## config.mk

```make
export PLATFORM = asap7
export DESIGN_NAME = muldiv_unit
export DESIGN_NICKNAME = d
export VERILOG_FILES = /design/src/rtl/muldiv_unit.sv
export SDC_FILE = /design/constraint.sdc
export NUM_CORES = 1
export LEC_CHECK = 0
export ABC_AREA = 1
export BUFFER_PORTS_ARGS = -buffer_cell BUFx2_ASAP7_75t_R
export CAP_MARGIN = 20
export CELL_PAD_IN_SITES_DETAIL_PLACEMENT = 0
export CELL_PAD_IN_SITES_GLOBAL_PLACEMENT = 2
export CORE_MARGIN = 3
export CORE_UTILIZATION = 40
export CORNER = TC
export CTS_CLUSTER_SIZE = 16
export DETAILED_ROUTE_END_ITERATION = 10
export PLACE_DENSITY_LB_ADDON = 0.1
export SLEW_MARGIN = 20
export SYNTH_ARGS = -nofsm -noshare
export SYNTH_HDL_FRONTEND = slang
export SYNTH_SLANG_ARGS = --single-unit
```

## constraint.sdc

```tcl
# times in ps, capacitances in fF
create_clock -name clk_i -period 738 [get_ports clk_i]
set_input_delay 36.9 -clock clk_i [delete_from_list [all_inputs] [get_ports clk_i]]
set_output_delay 36.9 -clock clk_i [all_outputs]
set_load 2 [all_outputs]
```

## src/rtl/muldiv_unit.sv

```systemverilog
// rtl/muldiv_unit.sv - iterative RV32M multiply/divide unit with fixed XLen+1 cycle latency
module muldiv_unit #(
  parameter  int XLen      = 32,
  parameter  int NReg      = 32,
  localparam int NRegWidth = $clog2(NReg)
) (
  input  logic                 clk_i,
  input  logic                 rst_ni,
  input  logic                 start_i,
  input  logic [2:0]           op_i,
  input  logic [XLen-1:0]      a_i,
  input  logic [XLen-1:0]      b_i,
  input  logic [NRegWidth-1:0] rd_i,
  input  logic                 kill_i,
  output logic                 busy_o,
  output logic                 valid_o,
  output logic [XLen-1:0]      result_o,
  output logic [NRegWidth-1:0] rd_o
);

  localparam int CntW = $clog2(XLen + 1);

  typedef enum logic [1:0] {IDLE, MUL, DIV, DONE} state_e;

  state_e                 state_q, state_d;
  logic [1:0]             op_q;
  logic                   neg_a_q, neg_b_q, b_zero_q;
  logic [XLen-1:0]        opd_q;
  logic [2*XLen-1:0]      prod_q;
  logic [CntW-1:0]        cnt_q;
  logic [XLen-1:0]        result_q;
  logic [NRegWidth-1:0]   rd_q;

  logic                   accept, iterating, last_iter;
  logic                   a_signed, b_signed;
  logic [XLen-1:0]        mag_a, mag_b;
  logic [XLen:0]          mul_sum;
  logic [2*XLen-1:0]      mul_next, mul_fix;
  logic [XLen:0]          div_shift;
  logic                   div_ge;
  logic [XLen-1:0]        div_rem;
  logic [2*XLen-1:0]      div_next;
  logic [XLen-1:0]        quot, rem, quot_fix, rem_fix;
  logic [XLen-1:0]        mul_res, div_res, final_res;

  assign accept    = (state_q == IDLE) && start_i && !kill_i;
  assign iterating = (state_q == MUL) || (state_q == DIV);
  assign last_iter = iterating && (cnt_q == CntW'(XLen - 1));

  // Operand signedness from funct3; magnitudes feed the unsigned core
  always_comb begin
    a_signed = (op_i == 3'b001) || (op_i == 3'b010) || (op_i == 3'b100) || (op_i == 3'b110);
    b_signed = (op_i == 3'b001) || (op_i == 3'b100) || (op_i == 3'b110);
    mag_a    = (a_signed && a_i[XLen-1]) ? -a_i : a_i;
    mag_b    = (b_signed && b_i[XLen-1]) ? -b_i : b_i;
  end

  // One shift-add (MUL) or restoring-subtract (DIV) step on the shared product register
  always_comb begin
    mul_sum   = {1'b0, prod_q[2*XLen-1:XLen]} + (prod_q[0] ? {1'b0, opd_q} : '0);
    mul_next  = {mul_sum, prod_q[XLen-1:1]};
    div_shift = prod_q[2*XLen-1:XLen-1];
    div_ge    = div_shift >= {1'b0, opd_q};
    div_rem   = div_ge ? (div_shift[XLen-1:0] - opd_q) : div_shift[XLen-1:0];
    div_next  = {div_rem, prod_q[XLen-2:0], div_ge};
  end

  // Sign correction and result selection applied to the final step's value
  always_comb begin
    mul_fix   = (neg_a_q ^ neg_b_q) ? -mul_next : mul_next;
    mul_res   = (op_q == 2'b00) ? mul_fix[XLen-1:0] : mul_fix[2*XLen-1:XLen];
    quot      = div_next[XLen-1:0];
    rem       = div_next[2*XLen-1:XLen];
    quot_fix  = b_zero_q ? '1 : ((neg_a_q ^ neg_b_q) ? -quot : quot);
    rem_fix   = neg_a_q ? -rem : rem;
    div_res   = op_q[1] ? rem_fix : quot_fix;
    final_res = (state_q == DIV) ? div_res : mul_res;
  end

  // State register
  always_ff @(posedge clk_i or negedge rst_ni) begin
    if (!rst_ni) state_q <= IDLE;
    else         state_q <= state_d;
  end

  // Next-state logic; kill from any state returns to IDLE
  always_comb begin
    state_d = state_q;
    case (state_q)
      IDLE:    if (accept) state_d = op_i[2] ? DIV : MUL;
      MUL,
      DIV:     if (last_iter) state_d = DONE;
      DONE:    state_d = IDLE;
      default: state_d = IDLE;
    endcase
    if (kill_i) state_d = IDLE;
  end

  // Operand capture on acceptance, iteration, and result capture on the last step
  always_ff @(posedge clk_i or negedge rst_ni) begin
    if (!rst_ni) begin
      op_q     <= '0;
      neg_a_q  <= 1'b0;
      neg_b_q  <= 1'b0;
      b_zero_q <= 1'b0;
      opd_q    <= '0;
      prod_q   <= '0;
      cnt_q    <= '0;
      result_q <= '0;
      rd_q     <= '0;
    end else if (accept) begin
      op_q     <= op_i[1:0];
      neg_a_q  <= a_signed && a_i[XLen-1];
      neg_b_q  <= b_signed && b_i[XLen-1];
      b_zero_q <= (b_i == '0);
      opd_q    <= op_i[2] ? mag_b : mag_a;
      prod_q   <= {{XLen{1'b0}}, (op_i[2] ? mag_a : mag_b)};
      cnt_q    <= '0;
      rd_q     <= rd_i;
    end else if (iterating && !kill_i) begin
      prod_q <= (state_q == DIV) ? div_next : mul_next;
      cnt_q  <= cnt_q + CntW'(1);
      if (last_iter) result_q <= final_res;
    end
  end

  assign busy_o   = (state_q != IDLE);
  assign valid_o  = (state_q == DONE) && !kill_i;
  assign result_o = result_q;
  assign rd_o     = rd_q;

endmodule
```

==> impl_metrics.py <==
metrics = {
    "cts": {
        "clk_pin_slew_ps": 17,
        "cts_root_buf": "BUFx8",
        "cts_buffers": 17,
        "cts.htree.levels": 4,
        "cts_sinks": 146,
        "cts_setup_buffers": 0,
        "clk_path_buf_depth": 2,
        "worstSkewPairLatency_ps": 86,
        "cts_tree": "built",
    },
    "sta": {
        "tightestPinTransition_ps": 270,
        "fin_skew_ps": 7.94,
        "min_period_over_period": 0.952,
        "worst_slew_margin_rel": 0.155,
        "rsz0062_at_grt": "no",
        "max_freq_mhz": 1420,
        "final.min_clock_period_ps": 702,
        "finalMaxSlewViolations": 0,
        "tns_ps": 0,
        "setup_viol_count_final": 0,
        "final_hold_viol_count": 0,
    },
    "die": {
        "io_pins": 115,
        "dieArea_um2": 1180,
        "core_region_area_um2": 795,
        "die_h_um": 34.3,
        "row_count": 104,
        "die_x_um": 34.3,
        "initial_core_util": 0.404,
    },
    "route": {
        "drtAntennaViolNets": 0,
        "drc_errors": 0,
        "routed_wl_mm": 11.0,
        "wl_per_cell_um": 3.22,
        "drt_iter0_drc": 433,
        "viasPerCell": 7.79,
        "via_count": 26700,
        "dr.pass1.iters": 6,
    },
    "min_path": {
        "min_path_type": "in2async",
    },
    "logic_synthesis": {
        "seq_area_frac_synth": 0.172,
        "synthArstFlopShare": 1.00,
        "yosysWarningCount": 1,
        "synth_area_leader_cell": "DFFASRHQNx1",
        "syn_area_per_cell_um2": 0.109,
        "ys_top_cells_by_area": "DFFASRHQNx1 17%, NOR2x1 9.9%, NAND2x1 9.8%, AO21x1 9.1%, XOR2x2 8.5%",
        "synth_seq_cells": 146,
        "synth_area_um2": 321,
        "ys.flop_type": "DFFASRHQNx1",
        "synth_top_area_frac": 0.172,
        "synth_cell_types": 44,
        "synth_cells": 2953,
    },
    "placement": {
        "place_congestion": 0.632,
        "dpl.cell_count": 3368,
        "dp_hpwl_mm": 9.15,
        "placed_area_um2": 336,
        "port-buffer-count": 114,
    },
    "setup_path": {
        "endpoint_kind": "flop",
        "critPathLaunchType": "flop",
        "cp_cell_sequence": "XOR2x2 -> NOR2x1 -> INVx1 -> NOR2x1 -> NAND2x1 -> OAI21x1 -> NOR2x2 -> OAI21x1 -> BUFx3 -> NOR2x1 -> AOI21x1 -> INVx1 -> NAND2x1 -> OAI21x1 -> NAND3x2 -> NOR2x2 -> XOR2x2 -> AOI21x1 -> OAI21x1",
        "r2r-end": "result_o[20]",
        "r2r_cells": 19,
        "cp-startpoint": "opd_q[29]",
        "critical-path-max-stage-delay_ps": 94,
        "crit_fanout": 25,
        "worst_path_most_repeated_cell": "OAI21x1",
        "arrival_ps": 765,
        "r2r_start": "opd_q[29]",
        "crit_slowest_cell": "DFFASRHQNx1",
        "path_class": "reg2reg",
        "cp_data_required_time_ps": 801,
        "reg2reg_slack_ps": 36,
    },
    "grt": {
        "grtUsageTotal": 0.110,
        "grt_remaining_overflow": 0,
        "grt_pass1_wl_mm": 15.6,
        "use_m4": 0.0332,
        "grt-busiest-layer": "M2",
        "grt_pass1_vias": 23400,
        "m3_usage": 0.235,
        "use_m2": 0.242,
        "grt_max_degree": 122,
    },
    "cells_and_area": {
        "layout_commonest_cell": "INVx1",
        "final_cell_mix": "422 x INVx1, 364 x NOR2x1, 358 x NAND2x1, 333 x AO21x1, 230 x OAI21x1",
        "nets": 3239,
        "fin_cells": 3435,
        "fin_util": 0.437,
        "diodes": 0,
        "area_growth_pct": 8.07,
        "postLayoutCellArea_um2": 347,
        "layout-drive-gt1-share": 0.224,
    },
    "flow_run": {
        "cap_violations": 0,
    },
    "status": {
        "run_status": "finished clean",
    },
}
-- flip-flops by register name, summed over array words and instances (netlist names) --
| signal | cells |
|---|---|
| b_zero_q | 1 |
| cnt_q | 6 |
| neg_a_q | 1 |
| neg_b_q | 1 |
| op_q | 2 |
| opd_q | 32 |
| prod_q | 64 |
| rd_o | 5 |
| result_o | 32 |
| state_q | 2 |
-- stage by stage --
stage,hold WS (ps),setup slack (ps)
final,9.03,35.6
after global routing,5.03,17.3
after CTS,2.33,49.7
after detailed placement,52.5,50.0
after global placement,52.6,51.2
after floorplan,15.7,180
-- synth_stat cells (9+ instances only) --
| library cell | number |
|---|---|
| AO32x1 | 15 |
| BUFx2 | 123 |
| OAI22x1 | 25 |
| AO21x1 | 333 |
| NOR3x1 | 15 |
| AND3x1 | 75 |
| AOI21x1 | 196 |
| NAND2x1 | 358 |
| OAI21x1 | 230 |
| XOR2x2 | 171 |
| OA21x2 | 100 |
| NOR2x2 | 10 |
| INVx1 | 427 |
| NOR2x1 | 364 |
| AOI22x1 | 19 |
| OA211x2 | 24 |
| DFFASRHQNx1 | 146 |
| OR3x1 | 41 |
| AND2x2 | 109 |
| OR2x2 | 14 |
| OR4x1 | 9 |
| AND4x1 | 12 |
| XNOR2x2 | 41 |
| NAND3x1 | 26 |
-- repair_timing --
item,in CTS,in global routing
hold endpoints to repair,48,0
gates resized for setup,0,0
hold buffers,35,0
-- worst max path at each step --
stage,endpoint,slack (ps),depth (start not counted)
after CTS,result_o[14],50,18
after detailed placement,result_o[14],50,18
after floorplan,result_o[20],180,19
after global routing,result_o[20],17,19
after global placement,result_o[20],51,19
final,result_o[20],36,19
-- metal layers --
metal / vias up / routed length [µm]
M7: - / 0
M2: 15400 / 4220
M3: 1392 / 5610
M5: 0 / 216
M4: 121 / 1000
M6: 0 / 0
M1: 9860 / -
-- logic make-up after synthesis --
family                     share of synthesized area
adders and majority gates                    0.00291
AOI/OAI and AO/OA                              0.322
buffers and inverters                         0.0936
other                                       0.000136
and+or+nand+nor                                0.300
xor gates and xnor gates                       0.109
DFF                                            0.172
-- area by class of cell --
cell class	instances	area [µm²]
Multi-Input combinational cell	2234	236
Timing Repair Buffer	183	14.2
Fill cell	4618	448
Clock inverter	15	3.43
Sequential cell	146	55.3
Inverter	433	19.1
Tie cell	146	6.39
Clock buffer	17	5.31
Tap cell	261	7.61
-- critical path, delay by kind of cell, from the launching register on --
family / cells / cell delay, ps
AND/OR/NAND/NOR: 8 / 207
AO/OA/AOI/OAI: 6 / 149
XOR/XNOR: 2 / 89
buffers and inverters: 3 / 115
flip-flops: 1 / 94
Power is not shown: default switching activity piles up to over one toggle a cycle in this logic, so the estimate is an artifact.
